### config.mk
export PLATFORM = asap7
export DESIGN_NAME = io_unit_flat
export DESIGN_NICKNAME = d
export VERILOG_FILES = /design/src/rtl/io_unit_if.sv /design/src/rtl/io_unit.sv /design/src/flat_wrapper.sv
export SDC_FILE = /design/constraint.sdc
export NUM_CORES = 1
export LEC_CHECK = 0
export BUFFER_PORTS_ARGS = -buffer_cell BUFx2_ASAP7_75t_R
export CAP_MARGIN = 20
export CELL_PAD_IN_SITES_DETAIL_PLACEMENT = 0
export CELL_PAD_IN_SITES_GLOBAL_PLACEMENT = 1
export CORE_MARGIN = 1
export CORE_UTILIZATION = 36
export CORNER = BC
export CTS_BUF_LIST = BUFx16f_ASAP7_75t_R
export DETAILED_ROUTE_END_ITERATION = 7
export PLACE_DENSITY = 0.84
export SYNTH_ARGS = -nofsm -noshare
export SYNTH_HDL_FRONTEND = slang
export SYNTH_SLANG_ARGS = --single-unit
### constraint.sdc
# times in ps, capacitances in fF
create_clock -name clk_i -period 262 [get_ports clk_i]
set_clock_uncertainty 15 [all_clocks]
set_input_delay 39.3 -clock clk_i [delete_from_list [all_inputs] [get_ports clk_i]]
set_output_delay 39.3 -clock clk_i [all_outputs]
set_load 2 [all_outputs]
### src/rtl/io_unit_if.sv
// io_unit_if: request/response and receive-stream signals between the
// pipeline (decoder side, receive producer) and the IO unit.
interface io_unit_if #(
  parameter int DATA_WIDTH = 32
);
  logic                  io_enable;
  logic [1:0]            io_selection;
  logic [DATA_WIDTH-1:0] write_data;
  logic [DATA_WIDTH-1:0] read_data;
  logic                  stall;
  logic                  rx_valid;
  logic [7:0]            rx_data;
  logic                  rx_ready;

  modport master (
    output io_enable, io_selection, write_data, rx_valid, rx_data,
    input  read_data, stall, rx_ready
  );

  modport slave (
    input  io_enable, io_selection, write_data, rx_valid, rx_data,
    output read_data, stall, rx_ready
  );
endinterface

### src/rtl/io_unit.sv
// io_unit: executes OUT / IN / GETC requests from the control decoder.
// OUT latches a value onto the display register, IN waits for a synchronised
// Enter press and returns the switches, GETC returns a byte from a one-entry
// receive buffer. Stall freezes the pipeline while a blocking read is pending.
// Optional feature macro: IO_TIMEOUT_EN bounds each wait to TIMEOUT_CYCLES and
// returns 0 with a one-cycle Timeout_Flag pulse; without it waits are unbounded
// and Timeout_Flag is constant 0.
module io_unit #(
  parameter int DATA_WIDTH     = 32,
  parameter int SW_WIDTH       = 16,
  parameter int TIMEOUT_CYCLES = 50000000
) (
  input  logic                  clk_i,
  input  logic                  rst_i,
  io_unit_if.slave              bus,
  input  logic [SW_WIDTH-1:0]   switches_i,
  input  logic                  enter_btn_i,
  output logic [DATA_WIDTH-1:0] out_display_o,
  output logic                  out_valid_o,
  output logic                  waiting_led_o,
  output logic                  timeout_flag_o
);

  typedef enum logic [1:0] {
    IDLE    = 2'd0,
    WAIT_IN = 2'd1,
    WAIT_RX = 2'd2,
    RESP    = 2'd3
  } state_t;

  state_t                state_q, state_d;
  logic [DATA_WIDTH-1:0] read_data_q, read_data_d;
  logic [DATA_WIDTH-1:0] out_display_q, out_display_d;
  logic                  out_valid_q, out_valid_d;
  logic                  timeout_flag_q, timeout_flag_d;
  logic                  enter_sync1_q, enter_sync2_q, enter_prev_q;
  logic                  enter_rise_s;
  logic                  rx_full_q;
  logic [7:0]            rx_byte_q;
  logic                  rx_clear_s;
  logic                  waiting_s;
  logic                  tmo_hit_s;

  assign enter_rise_s = enter_sync2_q & ~enter_prev_q;
  assign waiting_s    = (state_q == WAIT_IN) || (state_q == WAIT_RX);

`ifdef IO_TIMEOUT_EN
  localparam int CNT_W = (TIMEOUT_CYCLES > 2) ? $clog2(TIMEOUT_CYCLES) : 1;
  logic [CNT_W-1:0] tmo_cnt_q;

  assign tmo_hit_s = waiting_s && (tmo_cnt_q == CNT_W'(TIMEOUT_CYCLES - 1));

  // Wait counter: counts while staying in a wait state, restarts on any state change.
  always_ff @(posedge clk_i) begin
    if (rst_i) begin
      tmo_cnt_q <= '0;
    end else if (waiting_s && (state_d == state_q)) begin
      tmo_cnt_q <= tmo_cnt_q + CNT_W'(1);
    end else begin
      tmo_cnt_q <= '0;
    end
  end
`else
  assign tmo_hit_s = 1'b0;
`endif

  // Enter button: two-flop synchroniser plus previous-value register for edge detect.
  always_ff @(posedge clk_i) begin
    if (rst_i) begin
      enter_sync1_q <= 1'b0;
      enter_sync2_q <= 1'b0;
      enter_prev_q  <= 1'b0;
    end else begin
      enter_sync1_q <= enter_btn_i;
      enter_sync2_q <= enter_sync1_q;
      enter_prev_q  <= enter_sync2_q;
    end
  end

  // One-entry receive buffer: a capture empties it, otherwise load when offered and empty.
  always_ff @(posedge clk_i) begin
    if (rst_i) begin
      rx_full_q <= 1'b0;
      rx_byte_q <= 8'h00;
    end else if (rx_clear_s) begin
      rx_full_q <= 1'b0;
    end else if (bus.rx_valid && !rx_full_q) begin
      rx_full_q <= 1'b1;
      rx_byte_q <= bus.rx_data;
    end else begin
      rx_full_q <= rx_full_q;
    end
  end

  // Next-state and register-update decode for the request FSM.
  always_comb begin
    state_d        = state_q;
    read_data_d    = read_data_q;
    out_display_d  = out_display_q;
    out_valid_d    = 1'b0;
    timeout_flag_d = 1'b0;
    rx_clear_s     = 1'b0;
    case (state_q)
      IDLE: begin
        if (bus.io_enable) begin
          case (bus.io_selection)
            2'd0: begin
              out_display_d = bus.write_data;
              out_valid_d   = 1'b1;
            end
            2'd1: state_d = WAIT_IN;
            2'd2: begin
              if (rx_full_q) begin
                read_data_d = DATA_WIDTH'(rx_byte_q);
                rx_clear_s  = 1'b1;
                state_d     = RESP;
              end else begin
                state_d = WAIT_RX;
              end
            end
            default: state_d = IDLE;
          endcase
        end else begin
          state_d = IDLE;
        end
      end
      WAIT_IN: begin
        if (!bus.io_enable) begin
          state_d = IDLE;
        end else if (enter_rise_s) begin
          read_data_d = DATA_WIDTH'(switches_i);
          state_d     = RESP;
        end else if (tmo_hit_s) begin
          read_data_d    = '0;
          timeout_flag_d = 1'b1;
          state_d        = RESP;
        end else begin
          state_d = WAIT_IN;
        end
      end
      WAIT_RX: begin
        if (!bus.io_enable) begin
          state_d = IDLE;
        end else if (rx_full_q) begin
          read_data_d = DATA_WIDTH'(rx_byte_q);
          rx_clear_s  = 1'b1;
          state_d     = RESP;
        end else if (tmo_hit_s) begin
          read_data_d    = '0;
          timeout_flag_d = 1'b1;
          state_d        = RESP;
        end else begin
          state_d = WAIT_RX;
        end
      end
      RESP:    state_d = IDLE;
      default: state_d = IDLE;
    endcase
  end

  // State and registered outputs.
  always_ff @(posedge clk_i) begin
    if (rst_i) begin
      state_q        <= IDLE;
      read_data_q    <= '0;
      out_display_q  <= '0;
      out_valid_q    <= 1'b0;
      timeout_flag_q <= 1'b0;
    end else begin
      state_q        <= state_d;
      read_data_q    <= read_data_d;
      out_display_q  <= out_display_d;
      out_valid_q    <= out_valid_d;
      timeout_flag_q <= timeout_flag_d;
    end
  end

  // Stall covers the request cycle and the wait; the instruction retires in RESP.
  assign bus.stall = !rst_i && bus.io_enable &&
                     ((bus.io_selection == 2'd1) || (bus.io_selection == 2'd2)) &&
                     (state_q != RESP);

  assign bus.read_data  = read_data_q;
  assign bus.rx_ready   = !rx_full_q;
  assign out_display_o  = out_display_q;
  assign out_valid_o    = out_valid_q;
  assign waiting_led_o  = waiting_s;
  assign timeout_flag_o = timeout_flag_q;

endmodule

### src/flat_wrapper.sv
// flat-port wrapper written by rule: the top's interface ports become plain ports
module io_unit_flat 
#(
  parameter int DATA_WIDTH     = 32,
  parameter int SW_WIDTH       = 16,
  parameter int TIMEOUT_CYCLES = 50000000
)
  (clk_i, rst_i, switches_i, enter_btn_i, out_display_o, out_valid_o, waiting_led_o, timeout_flag_o, bus_io_enable, bus_io_selection, bus_write_data, bus_rx_valid, bus_rx_data, bus_read_data, bus_stall, bus_rx_ready);
  io_unit_if #(.DATA_WIDTH(DATA_WIDTH)) bus_i ();
  input  logic clk_i;
  input  logic rst_i;
  input  logic [SW_WIDTH-1:0] switches_i;
  input  logic enter_btn_i;
  output logic [DATA_WIDTH-1:0] out_display_o;
  output logic out_valid_o;
  output logic waiting_led_o;
  output logic timeout_flag_o;
  input wire logic [$bits(bus_i.io_enable)-1:0] bus_io_enable;
  input wire logic [$bits(bus_i.io_selection)-1:0] bus_io_selection;
  input wire logic [$bits(bus_i.write_data)-1:0] bus_write_data;
  input wire logic [$bits(bus_i.rx_valid)-1:0] bus_rx_valid;
  input wire logic [$bits(bus_i.rx_data)-1:0] bus_rx_data;
  output wire logic [$bits(bus_i.read_data)-1:0] bus_read_data;
  output wire logic [$bits(bus_i.stall)-1:0] bus_stall;
  output wire logic [$bits(bus_i.rx_ready)-1:0] bus_rx_ready;
  assign bus_i.io_enable = bus_io_enable;
  assign bus_i.io_selection = bus_io_selection;
  assign bus_i.write_data = bus_write_data;
  assign bus_i.rx_valid = bus_rx_valid;
  assign bus_i.rx_data = bus_rx_data;
  assign bus_read_data = bus_i.read_data;
  assign bus_stall = bus_i.stall;
  assign bus_rx_ready = bus_i.rx_ready;
  io_unit #(.DATA_WIDTH(DATA_WIDTH), .SW_WIDTH(SW_WIDTH), .TIMEOUT_CYCLES(TIMEOUT_CYCLES)) u_core (.clk_i(clk_i), .rst_i(rst_i), .bus(bus_i), .switches_i(switches_i), .enter_btn_i(enter_btn_i), .out_display_o(out_display_o), .out_valid_o(out_valid_o), .waiting_led_o(waiting_led_o), .timeout_flag_o(timeout_flag_o));
endmodule
==> metrics.md, run 1 <==
| Metric | Value |
|---|---|
| Status | finished clean |
| Remaining antenna violation count | 0 |
| DRC Markers | 0 |
| Area of the multi-input gates | 14.1 um^2 |
| M2 GRT Util | 0.151 |
| Slew margin rel. | 0.679 |
| DRT Pass-1 Iters | 2 |
| Setup TNS | 0 ps |
| Post-Syn Area | roughly 38 um^2 |
| Internal power | 0.786 mW |
| Top cells by area, synth | DFFHQNx1, AO22x1, INVx1 |
| Clock Power Share | 0.521 |
| Max Clk Rate | about 4400 MHz |
| Sequential share of the synthesized area | 0.489 |
| Die X | 12.2 um |
| Transition time of the tightest slew-check pin | 103 ps |
| Die height | 12.2 um |
| Most frequent cell after synthesis | DFFHQNx1 |
| Routed wire per std cell | about 1.7 um |
| Post-synthesis register bit count | between 60 and 70 |
| Initial Utilization | 0.371 |
| Max-Cap Viols | 0 |
| Combinational Power Share | 0.091 |
| VDD IR-drop max | 6790 uV |
| Kind of critical path | reg -> out |
| Final core utilization | 0.495 |
| Flop pwr share | 0.388 |
| Post-Synthesis Cells | around 280 |
| Via count | between 2000 and 3000 |
| Critical Path AT | 176 ps |
| Switch Pwr | 0.228 mW |
| Port bufs | around 110 |
| Worst flop-to-flop path endpoint | u_core.bus.read_data[11] |
| Final GP Congestion | 0.530 |
| Max-slew violations | 0 |
| FF-to-FF Start | u_core.state_q[1] |
| Synth async-reset ratio | 0 |
| Final Cell Area | 50.2 um^2 |
| Dpl hpwl | about 600 um |
| Initial drt markers | 34 |
| Critical Path RT | about 210 ps |
| Share of cells above drive strength 1 | 0.451 |
| Placed Area | 46.5 um^2 |
| Syn avg cell area | 0.136 um^2 |
| Switching fraction of total power | 0.225 |
| Dominant synthesized flop cell | DFFHQNx1 |
| Yosys warnings | 1 |
| Root Buffer | BUFx16f |
| Global routing's busiest layer | M2 |
| Clock tree buffer depth | 2 |
| Largest net degree at the start of global routing | 34 |
| Core ar. | 101 um^2 |
| Vias in the first global route | 2751 |
| Clock Sinks | 63 |
| Final setup viols | 0 |
| Hold Path Sink | u_core.out_display_o[20] |
| Power per cell area | 20200 nW/um^2 |
| Final min period | 230 ps |
| M4 Resource Use GR | 0.0396 |
| Synth top area share | 0.489 |
| Post-cts gate resize count | 0 |
| Ports | approximately 130 |
| Reg2reg setup slack | 53 ps |
| RSZ-0062 raised after global routing | no |
| Synth unique cells | 27 |
| Worst hold-check path type | in -> reg |
| Wirelength, routed | ~790 um |
| Worst hold margin | between 0.5 and 0.6 ps |
| Die area | ~150 um^2 |
| # diodes | 0 |
| H-tree Lvls | 3 |
| Vias/cell | around 5.8 |
| All-layer global routing usage | 0.0653 |
| Leading area contributor after synthesis | DFFHQNx1 |
| Fillers | approximately 520 |
| Period utilization | 0.877 |
| Reg2reg path depth | 5 |
| Row count | 37 |
| Global-route wire length before repair | around 1.2 mm |
| Clock Latency Late Sink | 38 ps |
| Nets | 453 |
| Final hold vios | 0 |
| Crit end category | output pin |
| Pleak | 30.3 nW |
| Total gr overflow | 0 |
| Most frequent cells after synthesis | DFFHQNx1, INVx1, AO22x1 |
| Crit Path Max Fanout | 7 |
| Area delta synth->final | 33.4% |
| Hold path start | bus_write_data[20] |
| Critical Path Source Type | register |
| Register area | 18.4 um^2 |
| M3 GRT Util | 0.103 |
| CTS tree | built |
| Clock transition at path regs | 8 ps |
| Cts bufs inserted | 9 |
| Post-CTS Setup Bufs | 0 |
| Hold Crit Depth | 2 |
## registers in the layout, summed over array words and instances (netlist names)
signal / cells
u_core.bus.read_data: 16
u_core.enter_sync2_q: 1
u_core.enter_sync1_q: 1
u_core.out_display_o: 32
u_core.out_valid_o: 1
u_core.state_q: 2
u_core.rx_full_q: 1
u_core.rx_byte_q: 8
u_core.enter_prev_q: 1
## per-layer routing
metal	part of all wire	vias to the layer above	wire length (um)
M7	0	-	0
M6	0	0	0
M5	0.067	0	53
M4	0.15	62	117
M3	0.38	202	298
M2	0.41	1351	323
M1	-	1106	-
## cell usage in the layout (no fill, tap or decap), types with 9 or more instances in the layout
cell	netlist	final
AND3x1	11	11
INVx1	56	56
DFFHQNx1	63	63
BUFx2	28	115
OA21x2	11	11
NAND2x1	17	17
TIELOx1	1	17
BUFx16f	0	10
AO22x1	33	33
AND2x2	9	9
OA211x2	16	16
## worst max-delay path, cell delays in order, from the launching register on
cell and delay [ps]:
DFFHQNx1 54, INVx2 17, AO21x1 23, OR3x1 22
INVx1 6, BUFx2 15
## worst max path at each step
stage	startpoint	end	slack [ps]	cells after the start
2_1_floorplan	u_core.state_q[0]	u_core.bus.read_data[6]	62	6
3_3_place_gp	u_core.state_q[1]	u_core.bus.read_data[10]	55	5
3_5_place_dp	u_core.state_q[1]	u_core.bus.read_data[12]	53	5
4_1_cts	u_core.state_q[0]	bus_stall	32	5
5_1_grt	u_core.state_q[0]	bus_stall	26	5
6_report	u_core.state_q[0]	bus_stall	32	5
## stage by stage
step | instances | total power, mW | setup WS, ps
2_1_floorplan | 292 | 0.464 | 62.0
3_3_place_gp | 452 | 0.494 | 54.9
3_5_place_dp | 452 | 0.494 | 52.6
4_1_cts | 469 | 1.02 | 31.8
5_1_grt | 469 | 1.04 | 25.7
6_report | 469 | 1.01 | 32.1
## kinds of logic (layout without fill, tap and decap cells)
family | Yosys count | in the layout | share of synthesized area
buf+inv | 89 | 192 | 0.136
compound gates | 75 | 75 | 0.254
flops | 63 | 63 | 0.489
simple gates | 46 | 46 | 0.112
xor+xnor | 2 | 2 | 0.00853
other cells | 1 | 17 | 0.00116
## cell type report
type                    instances  share of cell area
clock buffers                  10              0.0639
well taps                      74              0.0430
inverters                      58              0.0514
clock inverters                 6             0.00785
tie cells                      17              0.0148
multi-input cells             123               0.280
flip-flops and latches         63               0.366
repair buffers                118               0.172
## power by group through the flow
stage / Clock (mW) / Sequential [mW] / Combinational [mW]
final: 0.528 / 0.394 / 0.0922
after global routing: 0.547 / 0.394 / 0.0976
after CTS: 0.533 / 0.394 / 0.0928
after detailed placement: 0 / 0.402 / 0.0921
after global placement: 0 / 0.402 / 0.0918
after floorplan: 0 / 0.401 / 0.0636
## timing repair
item,CTS,global route
hold buffers,1,0
endpoints found under the hold margin,1,0
endpoints found under the setup margin,0,0
(Power assumes the default switching activity.)
==> inputs of run 2 (changes only) <==
- PLACE_DENSITY: 0.84 -> 0.77
==> metrics.md, run 2 (synthesized netlist as in run 1, its figures left out) <==
| Metric | Value |
|---|---|
| Clock Latency Late Sink | 37 ps (was 38 ps) |
| Critical Path Stages | 5 (unchanged) |
| Final GP Congestion | 0.526 (was 0.530) |
| Max Clk Rate | 4350 MHz (about the same) |
| Nets | 453 (unchanged) |
| Initial Utilization | 0.371 (unchanged) |
| # diodes | 0 (unchanged) |
| Die X | 12.2 um (unchanged) |
| Max-Cap Viols | 0 (unchanged) |
| Commonest cells after routing, fill and taps aside | BUFx2, DFFHQNx1, INVx1 (unchanged) |
| Routed wire per std cell | 1.65 um (was 1.69 um) |
| Area of the multi-input gates | 14.1 um^2 (unchanged) |
| Kind of critical path | reg -> out (unchanged) |
| Final setup viols | 0 (unchanged) |
| Period utilization | 0.877 (about the same) |
| Total gr overflow | 0 (unchanged) |
| Dpl hpwl | 589 um (was 613 um) |
| Cells along the critical path | INVx2 -> AO21x1 -> OR3x1 -> INVx1 -> BUFx2 (unchanged) |
| Worst flop-to-flop path endpoint | u_core.bus.read_data[11] (unchanged) |
| Crit end category | output pin (unchanged) |
| FF-to-FF Start | u_core.state_q[1] (unchanged) |
| Switch Pwr | 0.220 mW (was 0.228 mW) |
| Final std cells w/o fill | 469 (unchanged) |
| VDD IR-drop max | 7960 uV (was 6790 uV) |
| Root Buffer | BUFx16f (unchanged) |
| Cts bufs inserted | 9 (unchanged) |
| Placed Area | 46.5 um^2 (unchanged) |
| DRC Markers | 0 (unchanged) |
| Power per cell area | 19500 nW/um^2 (was 20200 nW/um^2) |
| Core ar. | 101 um^2 (unchanged) |
| Final Cell Area | 49.9 um^2 (was 50.2 um^2) |
| Status | finished clean (unchanged) |
| Area delta synth->final | 32.6% (was 33.4%) |
| DRT Pass-1 Iters | 2 (unchanged) |
| Max reg flops | 32 (unchanged) |
| Share of cells above drive strength 1 | 0.448 (was 0.451) |
| Final hold vios | 0 (unchanged) |
| Flop pwr share | 0.406 (was 0.388) |
| Vias/cell | 5.69 (was 5.80) |
| CTS tree | built (unchanged) |
| Port bufs | 114 (unchanged) |
| Register area | 18.4 um^2 (unchanged) |
| Commonest non-fill, non-tap cell in the layout | BUFx2 (unchanged) |
| Remaining antenna violation count | 0 (unchanged) |
| Critical Path Source Type | register (unchanged) |
| Total power | 0.971 mW (was 1.01 mW) |
| Largest net degree at the start of global routing | 34 (unchanged) |
| Crit Path Max Fanout | 7 (unchanged) |
| Critical Path AT | 175 ps (was 176 ps) |
| Combinational Power Share | 0.095 (was 0.091) |
| Worst Setup SP | u_core.state_q[0] (unchanged) |
| Reg2reg setup slack | 52 ps (was 53 ps) |
| End of the critical path | bus_stall (unchanged) |
| Vias in the first global route | 2644 (was 2751) |
| Pleak | 30.0 nW (was 30.3 nW) |
| Critical Path RT | 208 ps (about the same) |
| Max-slew violations | 0 (unchanged) |
| RSZ-0062 raised after global routing | no (unchanged) |
| Wirelength, routed | 776 um (was 792 um) |
| Clock Power Share | 0.500 (was 0.521) |
| Switching fraction of total power | 0.227 (was 0.225) |
| Largest delay share family, worst path | flip-flops (unchanged) |
| Placed insts | 452 (unchanged) |
| Transition time of the tightest slew-check pin | 102 ps (was 103 ps) |
| Die height | 12.2 um (unchanged) |
| Slowest cell on the critical path | DFFHQNx1 (unchanged) |
| Ports | 132 (unchanged) |
| H-tree Lvls | 3 (unchanged) |
| Post-cts gate resize count | 0 (unchanged) |
| Final core utilization | 0.492 (was 0.495) |
| Reg2reg path depth | 5 (unchanged) |
| Die area | 149 um^2 (unchanged) |
| Via count | 2670 (was 2721) |
| Global-route wire length before repair | 1.25 mm (was 1.24 mm) |
| All-layer global routing usage | 0.0655 (was 0.0653) |
| Clock transition at path regs | 8 ps (about the same) |
| Slew margin rel. | 0.681 (was 0.679) |
| Row count | 37 (unchanged) |
| Critical Path Max Stage Delay | 54 ps (about the same) |
| Fillers | 534 (was 524) |
| Clock tree buffer depth | 2 (unchanged) |
| Worst path bufs/invs | 3 (unchanged) |
| Setup TNS | 0 ps (unchanged) |
| Clock Sinks | 63 (unchanged) |
| Final min period | 230 ps (about the same) |
| Worst hold-check path type | in -> reg (unchanged) |
| Initial drt markers | 64 (was 34) |
| Internal power | 0.751 mW (was 0.786 mW) |
run 2: cell count changes in the layout (fill, tap and decap cells not counted), sizes merged:
| cell | previous run | this run |
|---|---|---|
| BUF | 128 | 127 |
| INV | 64 | 65 |
run 2: final cells by class:
cell class	instances	area share
tie	17	0.0149
clock buffer	9	0.0579
timing repair buffer	118	0.173
inverter	58	0.0518
tap	74	0.0433
clock inverter	7	0.00819
multi-input combinational	123	0.282
sequential	63	0.368
run 2: metrics by stage:
step	hold WS, ps	worst slack, ps
2_1_floorplan	17.8	62.0
5_1_grt	0.588	24.4
3_5_place_dp	18.4	53.6
3_3_place_gp	18.2	55.4
6_report	2.22	32.3
4_1_cts	1.27	31.3
run 2: worst reg2reg max path, stage by stage (launching register included):
cell	delay, ps
DFFHQNx1	56
INVx3	10
OR4x2	34
AO221x2	47
AND2x2	27
OA21x2	16
run 2: worst min-delay path by stage:
stage	from	endpoint	slack (ps)	cells after the start
3_3_place_gp	u_core.enter_sync1_q	u_core.enter_sync2_q	18	1
6_report	bus_write_data[29]	u_core.out_display_o[29]	2	2
2_1_floorplan	u_core.enter_sync1_q	u_core.enter_sync2_q	18	1
3_5_place_dp	u_core.enter_sync1_q	u_core.enter_sync2_q	18	1
4_1_cts	bus_io_enable	u_core.state_q[1]	1	2
5_1_grt	bus_write_data[7]	u_core.out_display_o[7]	0.6	2
run 2: per-layer routing:
layer  vias up  routed length [um]  share of wire  global-route usage
M7           -                   0              0                   0
M6           0                   0              0                   0
M5           0                  61          0.079              0.0412
M4          70                 112           0.14              0.0358
M3         188                 289           0.37              0.0982
M2        1306                 312           0.40               0.155
M1        1106                   -              -                   -
run 2: repair_timing:
| item | 4_1_cts | 5_1_grt |
|---|---|---|
| setup buffers | 0 | 0 |
| hold buffers | 1 | 0 |
| hold endpoints to repair | 1 | 0 |
run 2: power groups by stage:
stage / logic, mW / clock network (mW) / registers [mW]
final: 0.0920 / 0.485 / 0.394
after global routing: 0.0974 / 0.506 / 0.394
after CTS: 0.0927 / 0.493 / 0.394
after detailed placement: 0.0919 / 0 / 0.402
after global placement: 0.0920 / 0 / 0.402
after floorplan: 0.0636 / 0 / 0.401
==> inputs of run 3 (changes only) <==
- RECOVER_POWER: default -> 50
==> metrics.md, run 3 (synthesized netlist as in run 1, its figures left out) <==
| Metric | Value |
|---|---|
| Status | finished clean (unchanged) |
| Die area | 149 um^2 (unchanged) |
| Hold Path Sink | u_core.out_display_o[29] (unchanged) |
| Max-slew violations | 0 (unchanged) |
| Cts bufs inserted | 9 (unchanged) |
| Reg2reg path depth | 5 (unchanged) |
| M2 wire length | 312 um (unchanged) |
| Worst hold margin | 2.22 ps (about the same) |
| H-tree Lvls | 3 (unchanged) |
| Fillers | 535 (was 534) |
| DRC Markers | 0 (unchanged) |
| Critical Path Max Stage Delay | 54 ps (about the same) |
| Max reg flops | 32 (unchanged) |
| Crit Path Max Fanout | 7 (unchanged) |
| All-layer global routing usage | 0.0655 (unchanged) |
| Root Buffer | BUFx16f (unchanged) |
| Die X | 12.2 um (unchanged) |
| Kind of critical path | reg -> out (unchanged) |
| Die height | 12.2 um (unchanged) |
| Crit end category | output pin (unchanged) |
| Hold Crit Depth | 2 (unchanged) |
| Initial drt markers | 64 (unchanged) |
| Worst hold-check path type | in -> reg (unchanged) |
| Vias/cell | 5.69 (unchanged) |
| Transition time of the tightest slew-check pin | 102 ps (unchanged) |
| Final Cell Area | 49.8 um^2 (was 49.9 um^2) |
| Clock Latency Late Sink | 37 ps (about the same) |
| Hold path start | bus_write_data[29] (unchanged) |
| Clock Sinks | 63 (unchanged) |
| CTS tree | built (unchanged) |
| Final hold vios | 0 (unchanged) |
| Total gr overflow | 0 (unchanged) |
| Initial Utilization | 0.371 (unchanged) |
| Ports | 132 (unchanged) |
| DRT Pass-1 Iters | 2 (unchanged) |
| Final min period | 230 ps (about the same) |
| Max-Cap Viols | 0 (unchanged) |
| Share of cells above drive strength 1 | 0.448 (unchanged) |
| Global-route wire length before repair | 1.25 mm (unchanged) |
| Final setup viols | 0 (unchanged) |
| Commonest cells after routing, fill and taps aside | BUFx2, DFFHQNx1, INVx1 (unchanged) |
| Top Metal Used | M5 (unchanged) |
| Routed wire per std cell | 1.65 um (about the same) |
| Nets | 453 (unchanged) |
| Total power | 0.971 mW (about the same) |
| DR WL M3 | 289 um (unchanged) |
| Power per cell area | 19500 nW/um^2 (about the same) |
| Placed Area | 46.5 um^2 (unchanged) |
| Worst path bufs/invs | 3 (unchanged) |
| Slew margin rel. | 0.681 (unchanged) |
| Max Clk Rate | 4350 MHz (about the same) |
| Largest delay share family, worst path | flip-flops (unchanged) |
| Cells along the critical path | INVx2 -> AO21x1 -> OR3x1 -> INVx1 -> BUFx2 (unchanged) |
| Pleak | 29.9 nW (was 30.0 nW) |
| Largest net degree at the start of global routing | 34 (unchanged) |
| Port bufs | 114 (unchanged) |
| Critical Path RT | 208 ps (about the same) |
| Pre-CTS WS | 53.6 ps (unchanged) |
| Core ar. | 101 um^2 (unchanged) |
| FF-to-FF Start | u_core.state_q[1] (unchanged) |
| Dpl hpwl | 589 um (unchanged) |
| Clock tree buffer depth | 2 (unchanged) |
| Area delta synth->final | 32.6% (about the same) |
| Slowest cell on the critical path | DFFHQNx1 (unchanged) |
| Period utilization | 0.877 (about the same) |
| Remaining antenna violation count | 0 (unchanged) |
| Commonest non-fill, non-tap cell in the layout | BUFx2 (unchanged) |
| Critical Path Source Type | register (unchanged) |
| Wirelength, routed | 775 um (was 776 um) |
| RSZ-0062 raised after global routing | no (unchanged) |
| Final GP Congestion | 0.526 (unchanged) |
| Via count | 2670 (unchanged) |
| Vias in the first global route | 2644 (unchanged) |
| Setup TNS | 0 ps (unchanged) |
| Critical Path AT | 175 ps (about the same) |
| Row count | 37 (unchanged) |
| Critical Path Stages | 5 (unchanged) |
| Clock transition at path regs | 8 ps (about the same) |
| Reg2reg setup slack | 52 ps (about the same) |
| M4 wire len | 112 um (unchanged) |
| Worst flop-to-flop path endpoint | u_core.bus.read_data[11] (unchanged) |
| Final Worst Setup Slack | 32.3 ps (about the same) |
| Post-CTS Setup Bufs | 0 (unchanged) |
| VDD IR-drop max | 7960 uV (about the same) |
| # diodes | 0 (unchanged) |
run 3: cell count changes in the layout (fill, tap and decap cells not counted):
cell	previous run	this run
BUFx2	115	116
BUFx3	3	2
run 3: power by group:
| part | internal, mW | switching [mW] |
|---|---|---|
| Sequential | 0.386 | 0.00802 |
| Combinational | 0.0462 | 0.0457 |
| Clock | 0.319 | 0.166 |
| Total | 0.751 | 0.220 |
run 3: worst max path at each step:
stage	startpoint	endpoint	slack [ps]
global route	u_core.state_q[0]	bus_stall	24
floorplan	u_core.state_q[0]	u_core.bus.read_data[6]	62
detailed placement	u_core.state_q[1]	u_core.bus.read_data[13]	54
CTS	u_core.state_q[0]	bus_stall	31
finish	u_core.state_q[0]	bus_stall	32
global placement	u_core.state_q[1]	u_core.bus.read_data[12]	55
run 3: area by class of cell:
cell class,count,area (um^2),area share
Sequential cell,63,18.4,0.369
Inverter,58,2.58,0.0518
Timing Repair Buffer,118,8.63,0.173
Clock inverter,7,0.408,0.00819
Tie cell,17,0.744,0.0149
Clock buffer,9,2.89,0.0579
Tap cell,74,2.16,0.0433
Multi-Input combinational cell,123,14.1,0.282
run 3: stage by stage:
stage          cells  utilization
2_1_floorplan    292            -
3_3_place_gp     452        0.458
3_5_place_dp     452        0.458
4_1_cts          469        0.492
5_1_grt          469        0.492
6_report         469        0.492
run 3: per-layer routing:
| metal | global-route usage | vias to the layer above |
|---|---|---|
| M7 | 0 | - |
| M6 | 0 | 0 |
| M5 | 0.0412 | 0 |
| M4 | 0.0358 | 70 |
| M3 | 0.0982 | 188 |
| M2 | 0.155 | 1306 |
| M1 | - | 1106 |
run 3: repair_timing:
action | CTS | global route
gates resized for setup | 0 | 0
endpoints found under the hold margin | 1 | 0
hold buffers | 1 | 0
